### src/rtl/ras_ctrl_if.sv
// ras_ctrl_if: fetch, resolution, ras and prediction signals of the return-address-stack front-end controller.
interface ras_ctrl_if #(parameter int WIDTH = 32);
  logic             fetch_valid;
  logic             fetch_ready;
  logic [WIDTH-1:0] fetch_pc;
  logic [31:0]      fetch_instr;
  logic             resolve_valid;
  logic             resolve_mispredict;
  logic             resolve_ready;
  logic [WIDTH-1:0] ras_dout;
  logic             ras_empty;
  logic             ras_push;
  logic             ras_pop;
  logic             ras_branch;
  logic             ras_close_valid;
  logic             ras_close_invalid;
  logic [WIDTH-1:0] ras_din;
  logic             pred_valid;
  logic [WIDTH-1:0] pred_target;
  modport master (
    output fetch_valid, fetch_pc, fetch_instr, resolve_valid, resolve_mispredict, ras_dout, ras_empty,
    input  fetch_ready, resolve_ready, ras_push, ras_pop, ras_branch, ras_close_valid, ras_close_invalid,
           ras_din, pred_valid, pred_target
  );
  modport slave (
    input  fetch_valid, fetch_pc, fetch_instr, resolve_valid, resolve_mispredict, ras_dout, ras_empty,
    output fetch_ready, resolve_ready, ras_push, ras_pop, ras_branch, ras_close_valid, ras_close_invalid,
           ras_din, pred_valid, pred_target
  );
endinterface

### src/rtl/ras_ctrl.sv
// ras_ctrl: predecodes fetched instructions into ras push/pop/branch strobes and sequences closes/invalidates.
module ras_ctrl #(
  parameter int WIDTH        = 32,
  parameter int MAX_BRANCHES = 128,
  parameter int RVC          = 1
) (
  input logic     clk,
  input logic     rst_ni,
  ras_ctrl_if.slave bus
);
  localparam int CW = $clog2(MAX_BRANCHES + 1);
  typedef enum logic [1:0] {START, RUN, DRAIN, INV} state_t;
  state_t        state;
  logic          start_cnt;
  logic          gap;
  logic          pred_valid;
  logic [CW-1:0] open_cnt;
  logic [CW-1:0] pend_cnt;
  logic [CW-1:0] open_nxt;
  logic [CW-1:0] pend_nxt;
  logic [6:0] op;
  logic [2:0] f3;
  logic [4:0] rd;
  logic [4:0] rs1;
  logic [3:0] c_hi;
  logic [4:0] c_rs2;
  logic [1:0] q;
  logic is32, rvc, jal, jalr, br, cj, cjr, cjalr, cjal, cbr;
  logic acc, push, pop, branch, close, res_acc, err, correct, mis;
  assign op    = bus.fetch_instr[6:0];
  assign f3    = bus.fetch_instr[14:12];
  assign rd    = bus.fetch_instr[11:7];
  assign rs1   = bus.fetch_instr[19:15];
  assign c_hi  = bus.fetch_instr[15:12];
  assign c_rs2 = bus.fetch_instr[6:2];
  assign q     = bus.fetch_instr[1:0];
  function automatic logic link(input logic [4:0] r);
    return r == 5'd1 || r == 5'd5;
  endfunction
  // Compressed fields share bit positions with rd; rd doubles as c.jr/c.jalr rs1.
  assign is32  = q == 2'b11;
  assign rvc   = RVC != 0 && !is32;
  assign jal   = is32 && op == 7'b1101111;
  assign jalr  = is32 && op == 7'b1100111 && f3 == 3'b000;
  assign br    = is32 && op == 7'b1100011;
  assign cj    = rvc && q == 2'b10 && c_hi[3:1] == 3'b100 && c_rs2 == 5'd0 && rd != 5'd0;
  assign cjr   = cj && !c_hi[0];
  assign cjalr = cj && c_hi[0];
  assign cjal  = rvc && q == 2'b01 && c_hi[3:1] == 3'b001;
  assign cbr   = rvc && q == 2'b01 && c_hi[3:2] == 2'b11;
  assign bus.fetch_ready   = state == RUN && open_cnt < CW'(MAX_BRANCHES) &&
                             !(bus.resolve_valid && bus.resolve_mispredict);
  assign bus.resolve_ready = state == RUN;
  assign acc    = bus.fetch_valid && bus.fetch_ready;
  assign push   = acc && ((jal || jalr) && link(rd) || cjal || cjalr);
  assign pop    = acc && (jalr && link(rs1) && (!link(rd) || rd != rs1) || cjr && link(rd) || cjalr && rd == 5'd5);
  assign branch = acc && (br || cbr);
  assign res_acc = bus.resolve_valid && bus.resolve_ready;
  assign err     = open_cnt == pend_cnt;
  assign correct = res_acc && !bus.resolve_mispredict && !err;
  assign mis     = res_acc && bus.resolve_mispredict && !err;
  assign close    = (state == RUN || state == DRAIN) && pend_cnt != '0 && !gap && !branch;
  assign pend_nxt = pend_cnt + CW'(correct) - CW'(close);
  assign open_nxt = open_cnt + CW'(branch) - CW'(close);
  assign bus.ras_push          = push;
  assign bus.ras_pop           = pop;
  assign bus.ras_branch        = branch;
  assign bus.ras_close_valid   = close;
  assign bus.ras_close_invalid = state == INV;
  assign bus.ras_din           = bus.fetch_pc + WIDTH'(rvc ? 2 : 4);
  assign bus.pred_valid        = pred_valid;
  assign bus.pred_target       = bus.ras_dout;
  always_ff @(posedge clk or negedge rst_ni) begin
    if (!rst_ni) begin
      state      <= START;
      start_cnt  <= 1'b0;
      gap        <= 1'b0;
      pred_valid <= 1'b0;
      open_cnt   <= '0;
      pend_cnt   <= '0;
    end else begin
      gap        <= close;
      pred_valid <= pop && !bus.ras_empty;
      open_cnt   <= open_nxt;
      pend_cnt   <= pend_nxt;
      case (state)
        START: begin
          start_cnt <= 1'b1;
          if (start_cnt) state <= RUN;
        end
        // A close in the mispredict cycle still routes via DRAIN so its gap cycle precedes the invalidate.
        RUN:   if (mis) state <= (pend_nxt != '0 || close) ? DRAIN : INV;
        DRAIN: if (pend_nxt == '0 && !close) state <= INV;
        default: begin
          open_cnt <= '0;
          pend_cnt <= '0;
          state    <= RUN;
        end
      endcase
    end
  end
endmodule

### src/flat_wrapper.sv
// flat-port wrapper written by rule: the top's interface ports become plain ports
module ras_ctrl_flat 
#(
  parameter int WIDTH        = 32,
  parameter int MAX_BRANCHES = 128,
  parameter int RVC          = 1
)
  (clk, rst_ni, bus_fetch_valid, bus_fetch_pc, bus_fetch_instr, bus_resolve_valid, bus_resolve_mispredict, bus_ras_dout, bus_ras_empty, bus_fetch_ready, bus_resolve_ready, bus_ras_push, bus_ras_pop, bus_ras_branch, bus_ras_close_valid, bus_ras_close_invalid, bus_ras_din, bus_pred_valid, bus_pred_target);
  ras_ctrl_if #(.WIDTH(WIDTH)) bus_i ();
  input logic clk;
  input logic rst_ni;
  input wire logic [$bits(bus_i.fetch_valid)-1:0] bus_fetch_valid;
  input wire logic [$bits(bus_i.fetch_pc)-1:0] bus_fetch_pc;
  input wire logic [$bits(bus_i.fetch_instr)-1:0] bus_fetch_instr;
  input wire logic [$bits(bus_i.resolve_valid)-1:0] bus_resolve_valid;
  input wire logic [$bits(bus_i.resolve_mispredict)-1:0] bus_resolve_mispredict;
  input wire logic [$bits(bus_i.ras_dout)-1:0] bus_ras_dout;
  input wire logic [$bits(bus_i.ras_empty)-1:0] bus_ras_empty;
  output wire logic [$bits(bus_i.fetch_ready)-1:0] bus_fetch_ready;
  output wire logic [$bits(bus_i.resolve_ready)-1:0] bus_resolve_ready;
  output wire logic [$bits(bus_i.ras_push)-1:0] bus_ras_push;
  output wire logic [$bits(bus_i.ras_pop)-1:0] bus_ras_pop;
  output wire logic [$bits(bus_i.ras_branch)-1:0] bus_ras_branch;
  output wire logic [$bits(bus_i.ras_close_valid)-1:0] bus_ras_close_valid;
  output wire logic [$bits(bus_i.ras_close_invalid)-1:0] bus_ras_close_invalid;
  output wire logic [$bits(bus_i.ras_din)-1:0] bus_ras_din;
  output wire logic [$bits(bus_i.pred_valid)-1:0] bus_pred_valid;
  output wire logic [$bits(bus_i.pred_target)-1:0] bus_pred_target;
  assign bus_i.fetch_valid = bus_fetch_valid;
  assign bus_i.fetch_pc = bus_fetch_pc;
  assign bus_i.fetch_instr = bus_fetch_instr;
  assign bus_i.resolve_valid = bus_resolve_valid;
  assign bus_i.resolve_mispredict = bus_resolve_mispredict;
  assign bus_i.ras_dout = bus_ras_dout;
  assign bus_i.ras_empty = bus_ras_empty;
  assign bus_fetch_ready = bus_i.fetch_ready;
  assign bus_resolve_ready = bus_i.resolve_ready;
  assign bus_ras_push = bus_i.ras_push;
  assign bus_ras_pop = bus_i.ras_pop;
  assign bus_ras_branch = bus_i.ras_branch;
  assign bus_ras_close_valid = bus_i.ras_close_valid;
  assign bus_ras_close_invalid = bus_i.ras_close_invalid;
  assign bus_ras_din = bus_i.ras_din;
  assign bus_pred_valid = bus_i.pred_valid;
  assign bus_pred_target = bus_i.pred_target;
  ras_ctrl #(.WIDTH(WIDTH), .MAX_BRANCHES(MAX_BRANCHES), .RVC(RVC)) u_core (.clk(clk), .rst_ni(rst_ni), .bus(bus_i));
endmodule
### config.mk
export PLATFORM = asap7
export DESIGN_NAME = ras_ctrl_flat
export DESIGN_NICKNAME = d
export VERILOG_FILES = /design/src/rtl/ras_ctrl_if.sv /design/src/rtl/ras_ctrl.sv /design/src/flat_wrapper.sv
export SDC_FILE = /design/constraint.sdc
export NUM_CORES = 1
export LEC_CHECK = 0
export ABC_AREA = 1
export BUFFER_PORTS_ARGS = -buffer_cell BUFx2_ASAP7_75t_R
export CAP_MARGIN = 20
export CORE_MARGIN = 1
export CORE_UTILIZATION = 40
export CORNER = TC
export CTS_BUF_LIST = BUFx8_ASAP7_75t_R
export DETAILED_ROUTE_END_ITERATION = 16
export PLACE_DENSITY_LB_ADDON = 0.2
export SLEW_MARGIN = 15
export SYNTH_ARGS = -nofsm -noshare
export SYNTH_HDL_FRONTEND = slang
export SYNTH_SLANG_ARGS = --single-unit
### constraint.sdc
# times in ps, capacitances in fF
create_clock -name clk -period 520 [get_ports clk]
set_clock_uncertainty 15 [all_clocks]
set_input_delay 104 -clock clk [delete_from_list [all_inputs] [get_ports clk]]
set_output_delay 104 -clock clk [all_outputs]
set_load 0.5 [all_outputs]
# == Word-level counts from Yosys, hierarchy flattened ==
# Cells that the tools add are included.
# op_classes
n_addsub,5
magnitude_cmp,1
eq_ne,21
muxes,8
reduce_logical,65
# op_table
operator,count
$logic_and A1 B1 Y1,35
$add A32 B32 Y32,1
$eq A7 B7 Y1 const B,3
$add A8 B1 Y8,2
$mux W8,2
$reduce_bool A8 Y1,2
$sub A8 B1 Y8,2
$logic_or A1 B1 Y1,11
$eq A2 B2 Y1 const B,5
$eq A5 B1 Y1 const B,2
$eq A5 B3 Y1 const B,2
$logic_not A1 Y1,10
$eq A8 B8 Y1,1
$logic_not A8 Y1,1
$lt A8 B8 Y1 const B,1
$mux W2,3
$pmux W2 S3,1
$logic_not A5 Y1,1
$ne A5 B5 Y1,1
$reduce_bool A5 Y1,1
$eq A2 B1 Y1 const B,2
$ne A2 B2 Y1 const B,2
$eq A3 B1 Y1 const B,1
$eq A3 B3 Y1 const B,1
7 further kinds,7
# totals
register_bits,21
in_bits,102
output_inout_bits,72
word_cells,106

# == Logic depth before layout (Yosys ltp) ==
# Gate-level depths: netlist (run 1).
# logic_depth
ltp_word,14
mapped_depth,21
depth_no_buf,20

# == Worst setup path after synthesis (run 1) ==
# OpenSTA, ideal clock, no wires.
# synth_path
path_type,input port to flip-flop
startpoint,input port bus_fetch_instr[0]
endpoint,register u_core.state[0]
setup_time_ps,22.2
t_arrival_ps,448.8
t_required_ps,482.8
setup_slack_ps,33.9
cell_stages,19
path_buffers,0
cell_sequence,NAND2x2 INVx1 NAND2x1 OAI21x1 NAND2x2 AOI21x1 NOR2x1 NOR2x1 FAx1 INVx1 AND2x2 AO32x1 XOR2x2 NAND2x1 NOR2x1 NAND2x1 AOI21x1 OAI21x1 AOI21x1
# synth_between
elab_chain_len,14
# synth_lines
item,line_no,rtl
start: declaration,flat_wrapper.sv:14,input wire logic [$bits(bus_i.fetch_instr)-1:0] bus_fetch_instr;
$eq A2 B2 Y1,ras_ctrl.sv:41,assign is32 = q == 2'b11;
$logic_not A1 Y1,ras_ctrl.sv:42,assign rvc = RVC != 0 && !is32;
$logic_and A1 B1 Y1 (2 in a row),ras_ctrl.sv:50,assign cbr = rvc && q == 2'b01 && c_hi[3:2] == 2'b11;
$logic_or A1 B1 Y1 (*),ras_ctrl.sv:57,assign branch = acc && (br || cbr);
$logic_and A1 B1 Y1 (*),ras_ctrl.sv:57,
$logic_not A1 Y1 (*),ras_ctrl.sv:62,assign close = (state == RUN || state == DRAIN) && pend_cnt != '0 && !gap && !branch;
$logic_and A1 B1 Y1 (*),ras_ctrl.sv:62,
$sub A8 B1 Y8,ras_ctrl.sv:63,assign pend_nxt = pend_cnt + CW'(correct) - CW'(close);
$reduce_bool A8 Y1,ras_ctrl.sv:92,RUN: if (mis) state <= (pend_nxt != '0 || close) ? DRAIN : INV;
$logic_or A1 B1 Y1,ras_ctrl.sv:92,
$mux W1,ras_ctrl.sv:92,
$mux W2,ras_ctrl.sv:92,
$pmux W2 S3,ras_ctrl.sv:86,case (state)
end signal: assignment,ras_ctrl.sv:92,
end: declaration,ras_ctrl.sv:13,state_t state;
# Every way passes the cells marked *; elsewhere a longest branch is shown, timed or not. The select of a mux whose other input is x is not followed.
# A chain may end at the register's enable or synchronous reset.

# == Final worst setup path (run 1) ==
# layout_path
startpoint,input port bus_fetch_instr[0]
endpoint,output port bus_ras_din[24]
# layout_between
elab_chain_len,3
# layout_lines
item,line_no,rtl
$eq A2 B2 Y1,ras_ctrl.sv:41,
$mux W3,ras_ctrl.sv:70,assign bus.ras_din = bus.fetch_pc + WIDTH'(rvc ? 2 : 4);
$add A32 B32 Y32,ras_ctrl.sv:70,
end: declaration,flat_wrapper.sv:26,output wire logic [$bits(bus_i.ras_din)-1:0] bus_ras_din;
# No other way between the ends.

==> metrics, run 1 <==
Post-Syn Instances=378; RR Startpoint=u_core.pend_cnt[4]$_DFF_PN0_; clock tree sinks=21; Compound-Gate Fraction of Synth Area=13.09%; Seq cells post-synth=21; worst hold slack=41.09 ps; Critical Path Sink=bus_ras_din[24]; root buffer cell=BUFx8; Residual DRC=0; synth-to-layout area growth=23.60%; Slew HR=56.82%; Max stage delay on crit path=36 ps; crit end category=primary output; Max FO, Critical Path=3; vias in the first global route=3322; die height=12.52 um; post-synthesis simple-gate area fraction=36.55%; syn avg cell area=0.1170 um2; M4 Use GR=4.089%; reg2reg path depth=19; I/O Buffers=95; largest family of logic cells by synthesized area=simple AND/OR/NAND/NOR gates; CTS tree=done; WL final=853 um; core area=107.5 um2; M3 usage in global routing=12.29%; Final Max Tran Viols=0; final setup vio count=0; unique cell type count in the Yosys netlist=39; most used cell, CP=NAND3x2; post-synth top area share=18.00%; adder-cell share of the synthesized area=0.9229%; crit path kind=in2out; Final TNS setup=0 ps; die width=12.52 um; final instance area=54.68 um2; Mapped Area=44.24 um2; Worst R2R Setup Slack=36 ps; PwrDens=10500 nW/um2; minimum clock period=510.1 ps; Worst Path Arrival=391 ps; Worst R2R End=u_core.state[0]$_DFFE_PN0P_; final core occ=50.87%; Final period util=98.11%; Ys Warns=1; xor and xnor area share after synthesis=18.16%; hold crit path type=reg2reg; largest cells by area after synthesis=DFFASRHQNx1, XOR2x2, NOR2x1, BUFx2, INVx1; grt total ovfl=0; Via density=5.888; startpoint types=input pin; Data required, critical path=401 ps; Routed Antenna Nets=0; Via Count=3268; hold path cells=1; 1st-iter DRT viols=40; final hold vios=0; share of layout cells above drive strength 1=48.85%; Post-CTS Hold Buffers=0; Area after DPL=52.66 um2; Global Route Usage Sum=6.656%; Worst Tran Pin Value=138.2 ps; largest net degree at the start of global routing=22; RSZ-0062 raised after global routing=yes; gpl congestion=0.5715; Maximum Capacitance Violations=0; IR drop worst, VDD=5.657 mV; Leakage=40.02 nW; Starting Density=41.16%; antenna cells=0; die footprint=156.7 um2; Fmax achieved=1.960 GHz; Synth area leader=DFFASRHQNx1; # IOs=174; Clock Latency Late Sink=46 ps; Std-Cell Rows=38; outcome=finished clean; Max Buffers Root-to-Sink=2; critical path's slowest cell=XNOR2x2; routed length per instance=1.537 um; TritonRoute pass-1 iters=4; final-stage net count=584; first-pass GRT wire length=1407 um; H-tree depth=1; CP Cell Sequence=BUFx12f > AOI21x1 > NOR3x1 > NAND3x1 > NOR3x2 > NAND3x2 > NOR2x2 > AND2x4 > NAND3x2 > NOR2x1 > NAND2x1 > XNOR2x2 > BUFx3; clk slew on worst S/H paths=16 ps; CP Launch Point=bus_fetch_instr[0]; register area share after synthesis=18.00%; hpwl dp=753.5 um; gr busiest metal=M2; grt M2 use=14.10%; CTS Buf Count=3
==> per-layer routing <==
layer  wire [um]  part of all wire (%)
M3           375                    44
M2           313                    37
M7             0                     0
M4           110                    13
M5            49                   5.7
M6             3                  0.35
==> critical path, delay by kind of cell <==
kind            cells  cell delay (ps)
simple gates        9              201
compound gates      1               16
buf+inv             2               31
xor+xnor            1               36
==> state kept, by name (all words and copies together), names as in the netlist <==
signal	flops
u_core.pend_cnt	8
u_core.bus.pred_valid	1
u_core.state	2
u_core.open_cnt	8
u_core.start_cnt	1
u_core.gap	1
==> what timing repair did <==
item | CTS | global route
endpoints found under the setup margin | 0 | 5
resized for setup | 0 | 17
setup buffers | 0 | 6
==> synth_stat cells (all sizes together) <==
master      n
OR5         1
OA211       2
OR2         1
TIEHI       1
OR4         1
AOI22       2
AOI21      16
AO32        4
AND3       16
OA21       15
AND2       28
NOR3       11
BUF        39
AOI211      1
DFFASRHQN  21
FA          2
AND4        3
XOR2       43
INV        64
AO21        6
AND5        5
OAI21       6
NOR2       34
NAND2      28
OR3         6
XNOR2       7
NAND3      15
==> metrics by stage <==
stage | power (mW) | setup slack [ps] | std cells
3_5_place_dp | 0.5387 | 3.302 | 545
6_report | 0.5738 | 9.854 | 555
3_3_place_gp | 0.5356 | 7.192 | 545
5_1_grt | 0.6003 | -3.403 | 555
4_1_cts | 0.5752 | 3.663 | 549
2_1_floorplan | 0.4844 | 33.93 | 398
==> cell usage in the layout, fill, tap and decap left out, types with 2 or more instances in the layout <==
cell type	synthesis	layout
BUFx2	37	91
NOR2x1	32	32
AND2x4	1	2
TIEHIx1	1	21
AND2x2	27	26
AND5x1	5	5
OAI21x1	6	6
NAND3x2	2	3
AOI22x1	2	2
BUFx8	0	3
DFFASRHQNx1	21	21
AOI21x1	16	16
NAND2x1	23	22
AO21x1	6	6
NOR3x1	9	9
OA21x2	15	15
BUFx12f	0	3
NOR3x2	2	2
INVx2	1	3
BUFx3	1	21
FAx1	2	2
INVx1	60	59
AND4x1	3	3
AO32x1	4	4
OA211x2	2	2
NAND2x2	5	6
XNOR2x2	7	7
OR3x1	6	6
NOR2x2	2	2
XOR2x2	42	42
AND3x1	15	15
NAND3x1	13	12
INVx4	2	2
==> cell type report <==
class / instances / area (um2)
Fill cell: 583 / 52.81
Multi-Input combinational cell: 253 / 30.65
Timing Repair Buffer: 116 / 9.404
Sequential cell: 21 / 7.961
Inverter: 64 / 2.945
Tap cell: 76 / 2.216
Tie cell: 21 / 0.9185
Clock buffer: 3 / 0.5249
Clock inverter: 1 / 0.05832
==> cell families after synthesis <==
family                     Yosys count
other                                1
adders and majority gates            2
and+or+nand+nor                    149
buffers and inverters              103
xor gates and xnor gates            50
DFF                                 21
AOI/OAI and AO/OA                   52
==> worst min path at each step <==
| stage | to | startpoint | slack, ps |
|---|---|---|---|
| global placement | u_core.start_cnt$_DFFE_PN0P_ | u_core.start_cnt$_DFFE_PN0P_ | 41 |
| detailed placement | u_core.start_cnt$_DFFE_PN0P_ | u_core.start_cnt$_DFFE_PN0P_ | 42 |
| global route | u_core.start_cnt$_DFFE_PN0P_ | u_core.start_cnt$_DFFE_PN0P_ | 43 |
| CTS | u_core.start_cnt$_DFFE_PN0P_ | u_core.start_cnt$_DFFE_PN0P_ | 42 |
| finish | u_core.start_cnt$_DFFE_PN0P_ | u_core.start_cnt$_DFFE_PN0P_ | 41 |
| floorplan | u_core.start_cnt$_DFFE_PN0P_ | u_core.start_cnt$_DFFE_PN0P_ | 38 |
==> report_power, final <==
group          internal [mW]  switching [mW]  total [mW]
Combinational          0.217           0.208       0.425
Clock                 0.0202          0.0163      0.0365
Sequential            0.0814          0.0314       0.113
Note: power is estimated with default switching activity, not from simulation.
==> run 2: changes to the inputs <==
==> constraint.sdc (replaced) <==
# times in ps, capacitances in fF
create_clock -name clk -period 520 [get_ports clk]
set_clock_uncertainty 15 [all_clocks]
set_input_delay 78 -clock clk [delete_from_list [all_inputs] [get_ports clk]]
set_output_delay 78 -clock clk [all_outputs]
set_load 0.5 [all_outputs]
==> run 2 against run 1 <==
Final area down 3.1%. Total power up 0.86%. Clock power down 1%. Critical path depth up 5. Combinational power up 2%. Cell count down 1.6%. Maximum frequency up 5.7%. Worst hold slack worse by 11 ps. Setup slack better by 28 ps. Sequential power down 5%. Via count down 2.0%. Sequential share of layout area up 0.47 points. Critical path type is now reg2reg. Largest power group unchanged. Highest routed layer unchanged.
==> metrics, run 2 (synthesis results as in run 1) <==
final-stage net count=575 (-1.5%); hold crit path type=in2async; Global Route Usage Sum=6.638% (-0.018 points); setup bufs post-CTS=0 (unchanged); antenna cells=0 (unchanged); first-pass GRT wire length=1390 um (-1.2%); Clock Latency Late Sink=46 ps (about the same); minimum clock period=482.4 ps (-27.74 ps); H-tree depth=1 (unchanged); die height=12.52 um (unchanged); clk slew on worst S/H paths=16 ps (about the same); most frequent cells in the layout=BUFx2, INVx1, XOR2x2; I/O Buffers=95 (unchanged); Routed Antenna Nets=0 (unchanged); Worst Tran Pin Value=139.4 ps (+1.254 ps); Final TNS setup=0 ps (unchanged); Max stage delay on crit path=81 ps (+45 ps); Post-CTS Hold Buffers=0 (unchanged); die footprint=156.7 um2 (unchanged); PwrDens=10930 nW/um2 (+4.1%); final std cells w/o fill=546 (-1.6%); multi-input combinational cell area=30.40 um2 (-0.81%); WL M2=317 um (+1.3%); Worst R2R Setup Slack=38 ps (+2 ps); Via density=5.868 (-0.34%); WL final=843 um (-1.2%); Slew HR=56.43% (-0.39 points); area occupied by registers=7.961 um2 (unchanged); vias in the first global route=3298 (-0.72%); synth-to-layout area growth=19.74%; Max Buffers Root-to-Sink=2 (unchanged); startpoint types=register; core area=107.5 um2 (unchanged); Worst Path Arrival=496 ps (+105 ps); outcome=finished clean; most used cell, CP=NOR2x1; final hold vios=0 (unchanged); grt total ovfl=0 (unchanged); Residual DRC=0 (unchanged); reg2reg path depth=18 (-1); Std-Cell Rows=38 (unchanged); fillers=590 (+1.2%); critical path's slowest cell=DFFASRHQNx1; total chip power=578.8 uW (+0.86%); largest net degree at the start of global routing=22 (unchanged); Final Max Tran Viols=0 (unchanged); M4 routed WL=112 um (+1.8%); commonest non-fill, non-tap cell in the layout=BUFx2; crit end category=register; CP Cell Sequence=INVx1 > NOR2x1 > OA21x2 > NAND2x2 > AOI211x1 > NOR2x1 > NOR2x1 > FAx1 > INVx1 > AND2x2 > AO32x1 > XOR2x2 > NAND2x1 > NOR2x1 > NAND2x1 > AOI21x1 > OAI21x1 > AOI21x1; Max FO, Critical Path=5 (+2); Regs by FF count=u_core.open_cnt (8), u_core.pend_cnt (8), u_core.state (2); 1st-iter DRT viols=50 (+25%); Leakage=36.87 nW (-7.9%); share of layout cells above drive strength 1=47.02% (-1.8 points); post-CTS sizing=0 (unchanged); RSZ-0062 raised after global routing=no; Data required, critical path=534 ps (+133 ps); CTS tree=done; RR Startpoint=u_core.state[0]$_DFFE_PN0P_; final instance area=52.97 um2 (-3.1%); Worst R2R End=u_core.state[0]$_DFFE_PN0P_; Starting Density=41.16% (unchanged); # IOs=174 (unchanged); routed length per instance=1.544 um (+0.46%); final core occ=49.28% (-1.6 points); die width=12.52 um (unchanged); Final period util=92.77% (-5.3 points); clock tree sinks=21 (unchanged); Maximum Capacitance Violations=0 (unchanged); hpwl dp=742.3 um (-1.5%); placed insts=542 (-0.55%); Via Count=3204 (-2.0%); TritonRoute pass-1 iters=2 (-2); root buffer cell=BUFx8; gpl congestion=0.5637 (-1.4%); final setup vio count=0 (unchanged); IR drop worst, VDD=4.556 mV (-19%); Area after DPL=52.40 um2 (-0.50%); CTS Buf Count=3 (unchanged); WL M3=354 um (-5.6%); crit path kind=reg2reg; Fmax achieved=2.073 GHz (+5.7%)
-- run 2: cell types whose count changed in the layout (fill, tap and decap cells not counted), sizes merged --
cell / delta
BUF: -9
-- run 2: routing by layer --
layer  part of all wire [%]  global-route usage [%]  vias up
M7                        0                       0        -
M6                     0.36                  0.4523        0
M5                      6.4                   2.262       20
M4                       13                   4.401       90
M3                       42                   12.13      144
M2                       38                   13.79     1628
M1                        -                       -     1322
-- run 2: power by group --
| group | switching, mW | total (mW) | internal (mW) | leakage, nW |
|---|---|---|---|---|
| clock | 0.0161 | 0.0361 | 0.0201 | 0.742 |
| sequential | 0.0261 | 0.107 | 0.0813 | 3.67 |
| combinational | 0.216 | 0.435 | 0.219 | 32.5 |
-- run 2: metrics by stage --
stage,hold WS (ps),worst slack (ps)
after detailed placement,41.77,26.95
after CTS,32.52,36.00
after global routing,33.19,17.12
final,30.39,37.59
after floorplan,38.27,41.32
after global placement,40.61,29.54
-- run 2: worst max-delay path by stage --
| stage | from | endpoint | slack, ps | depth (start not counted) |
|---|---|---|---|---|
| after floorplan | u_core.state[1]$_DFFE_PN0P_ | u_core.state[0]$_DFFE_PN0P_ | 41 | 19 |
| after global placement | bus_fetch_instr[1] | u_core.state[0]$_DFFE_PN0P_ | 30 | 19 |
| after detailed placement | bus_fetch_instr[1] | u_core.state[0]$_DFFE_PN0P_ | 27 | 19 |
| after CTS | u_core.state[1]$_DFFE_PN0P_ | u_core.state[0]$_DFFE_PN0P_ | 36 | 19 |
| after global routing | u_core.state[1]$_DFFE_PN0P_ | u_core.state[0]$_DFFE_PN0P_ | 17 | 19 |
| final | u_core.state[0]$_DFFE_PN0P_ | u_core.state[0]$_DFFE_PN0P_ | 38 | 18 |
-- run 2: final cells by class --
class / count / area share [%]
Multi-Input combinational cell: 253 / 57.39
Timing Repair Buffer: 107 / 15.06
Sequential cell: 21 / 15.03
Inverter: 64 / 5.533
Tap cell: 76 / 4.184
Tie cell: 21 / 1.734
Clock buffer: 3 / 0.9909
Clock inverter: 1 / 0.08258
-- run 2: critical path: cells and delay by family, from the launching register on --
| kind | cells | cell delay, ps |
|---|---|---|
| AO/OA/AOI/OAI | 6 | 124 |
| XOR/XNOR | 1 | 37 |
| adder cells (fa/ha/maj) | 1 | 23 |
| buffers and inverters | 2 | 48 |
| flip-flops | 1 | 81 |
| AND/OR/NAND/NOR | 8 | 136 |
==> run 3: changes to the inputs <==
--- a/config.mk
+++ b/config.mk
@@ -6,7 +6,7 @@
 export NUM_CORES = 1
 export LEC_CHECK = 0
 export ABC_AREA = 1
-export BUFFER_PORTS_ARGS = -buffer_cell BUFx2_ASAP7_75t_R
+export BUFFER_PORTS_ARGS = -buffer_cell BUFx3_ASAP7_75t_R
 export CAP_MARGIN = 20
 export CORE_MARGIN = 1
 export CORE_UTILIZATION = 40
==> run 3 against run 2 <==
Clock power down 2%. Total power shrank 0.67%. Global-route usage about the same. Combinational power down 2%. Flip-flop and latch count stayed put. Critical path depth unchanged. Register-to-register slack is essentially flat. First-iteration DRC count decreased by 10%. Utilization grew 0.96 points. Critical path type unchanged.
==> metrics, run 3 (synthesis results as in run 1) <==
outcome=finished clean; Via Count=3173 (-0.97%); Global Route Usage Sum=6.631% (-0.0073 points); die width=12.52 um (unchanged); largest net degree at the start of global routing=22 (unchanged); vias in the first global route=3241 (-1.7%); Data required, critical path=534 ps (about the same); Final period util=92.91% (+0.14 points); Slew HR=55.68% (-0.74 points); crit path kind=reg2reg; final instance area=54.00 um2 (+2.0%); M3 usage in global routing=12.25% (+0.12 points); PwrDens=10650 nW/um2 (-2.6%); routed length per instance=1.548 um (+0.26%); Final Max Tran Viols=0 (unchanged); Leakage=39.85 nW (+8.1%); die footprint=156.7 um2 (unchanged); Maximum Capacitance Violations=0 (unchanged); TritonRoute pass-1 iters=3 (+1); Worst Path Arrival=497 ps (about the same); final hold vios=0 (unchanged); Routed Antenna Nets=0 (unchanged); most used cell, CP=NOR2x1; # IOs=174 (unchanged); Via density=5.854 (-0.24%); 1st-iter DRT viols=45 (-10%); worst hold slack=20.57 ps (-9.817 ps); final std cells w/o fill=542 (-0.73%); Std-Cell Rows=38 (unchanged); Max stage delay on crit path=81 ps (about the same); placed insts=538 (-0.74%); clk slew on worst S/H paths=16 ps (about the same); post-CTS sizing=0 (unchanged); synth-to-layout area growth=22.08%; core area=107.5 um2 (unchanged); Residual DRC=0 (unchanged); die height=12.52 um (unchanged); crit end category=register; hpwl dp=748.9 um (+0.89%); Final TNS setup=0 ps (unchanged); grt M2 use=13.47% (-0.31 points); share of layout cells above drive strength 1=46.57% (-0.45 points); CTS Buf Count=3 (unchanged); Clock Latency Late Sink=45 ps (about the same); grt total ovfl=0 (unchanged); gpl congestion=0.5519 (-2.1%); critical path's slowest cell=DFFASRHQNx1; CP Cell Sequence=INVx1 > NOR2x1 > OA21x2 > NAND2x2 > AOI211x1 > NOR2x1 > NOR2x1 > FAx1 > INVx1 > AND2x2 > AO32x1 > XOR2x2 > NAND2x1 > NOR2x1 > NAND2x1 > AOI21x1 > OAI21x1 > AOI21x1; startpoint types=register; Fmax achieved=2.070 GHz (-0.15%); setup bufs post-CTS=0 (unchanged); RSZ-0062 raised after global routing=no; I/O Buffers=95 (unchanged); most frequent cells in the layout=BUFx3, INVx1, XOR2x2; M4 Use GR=4.635% (+0.23 points); Worst Tran Pin Value=141.8 ps (+2.377 ps); Max Buffers Root-to-Sink=2 (unchanged); antenna cells=0 (unchanged); CTS tree=done; Starting Density=41.16% (unchanged); root buffer cell=BUFx8; Post-CTS Hold Buffers=0 (unchanged); Regs by FF count=u_core.open_cnt (8), u_core.pend_cnt (8), u_core.state (2); minimum clock period=483.1 ps (+0.7334 ps); Max FO, Critical Path=5 (unchanged); hold crit path type=in2async; IR drop worst, VDD=5.108 mV (+12%); final setup vio count=0 (unchanged); first-pass GRT wire length=1383 um (-0.50%); commonest non-fill, non-tap cell in the layout=BUFx3; WL final=839 um (-0.47%); H-tree depth=1 (unchanged); Area after DPL=53.44 um2 (+2.0%); clock tree sinks=21 (unchanged); gr busiest metal=M2; final-stage net count=571 (-0.70%)
## run 3: report_power, final
group | leakage (nW) | switching (mW) | total, mW | internal [mW]
clock | 0.742 | 0.0154 | 0.0354 | 0.0200
sequential | 3.67 | 0.0304 | 0.112 | 0.0814
combinational | 35.4 | 0.209 | 0.428 | 0.219
total | 39.8 | 0.254 | 0.575 | 0.320
## run 3: critical path: cells and delay by family, from the launching register on
kind            cells  cell delay, ps
fa+ha+maj           1              23
simple gates        8             134
compound gates      6             124
flops               1              81
xor+xnor            1              38
buf+inv             2              49
## run 3: final timing paths
path / startpoint / to / slack [ps] / cells past startpoint
max: u_core.state[0]$_DFFE_PN0P_ / u_core.state[0]$_DFFE_PN0P_ / 37 / 18
min in group clk: bus_ras_empty / u_core.bus.pred_valid$_DFF_PN0_ / 39 / 3
max reg2reg: u_core.state[0]$_DFFE_PN0P_ / u_core.state[0]$_DFFE_PN0P_ / 37 / 18
max in group asynchronous: rst_ni / u_core.bus.pred_valid$_DFF_PN0_ / 451 / 1
min: rst_ni / u_core.state[0]$_DFFE_PN0P_ / 21 / 1
min reg2reg: u_core.start_cnt$_DFFE_PN0P_ / u_core.start_cnt$_DFFE_PN0P_ / 41 / 1
## run 3: layout make-up
type                            instances  area, um2
Fill cell                             587      53.48
Multi-Input combinational cell        253      30.40
Timing Repair Buffer                  103      9.010
Sequential cell                        21      7.961
Inverter                               64      2.931
Tap cell                               76      2.216
Tie cell                               21     0.9185
Clock buffer                            3     0.5249
Clock inverter                          1    0.04374
## run 3: stage by stage
stage	util (%)	power, mW	setup WS [ps]
3_5_place_dp	49.72	0.5422	32.34
4_1_cts	50.24	0.5791	34.49
6_report	50.24	0.5749	36.86
5_1_grt	50.24	0.6013	15.40
3_3_place_gp	49.72	0.5399	36.31
2_1_floorplan	-	0.4844	41.32
## run 3: routing by layer
metal,part of all wire [%],wire length [um]
M5,6.3,53
M7,0,0
M4,15,129
M6,0.36,3
M3,42,349
M2,36,303
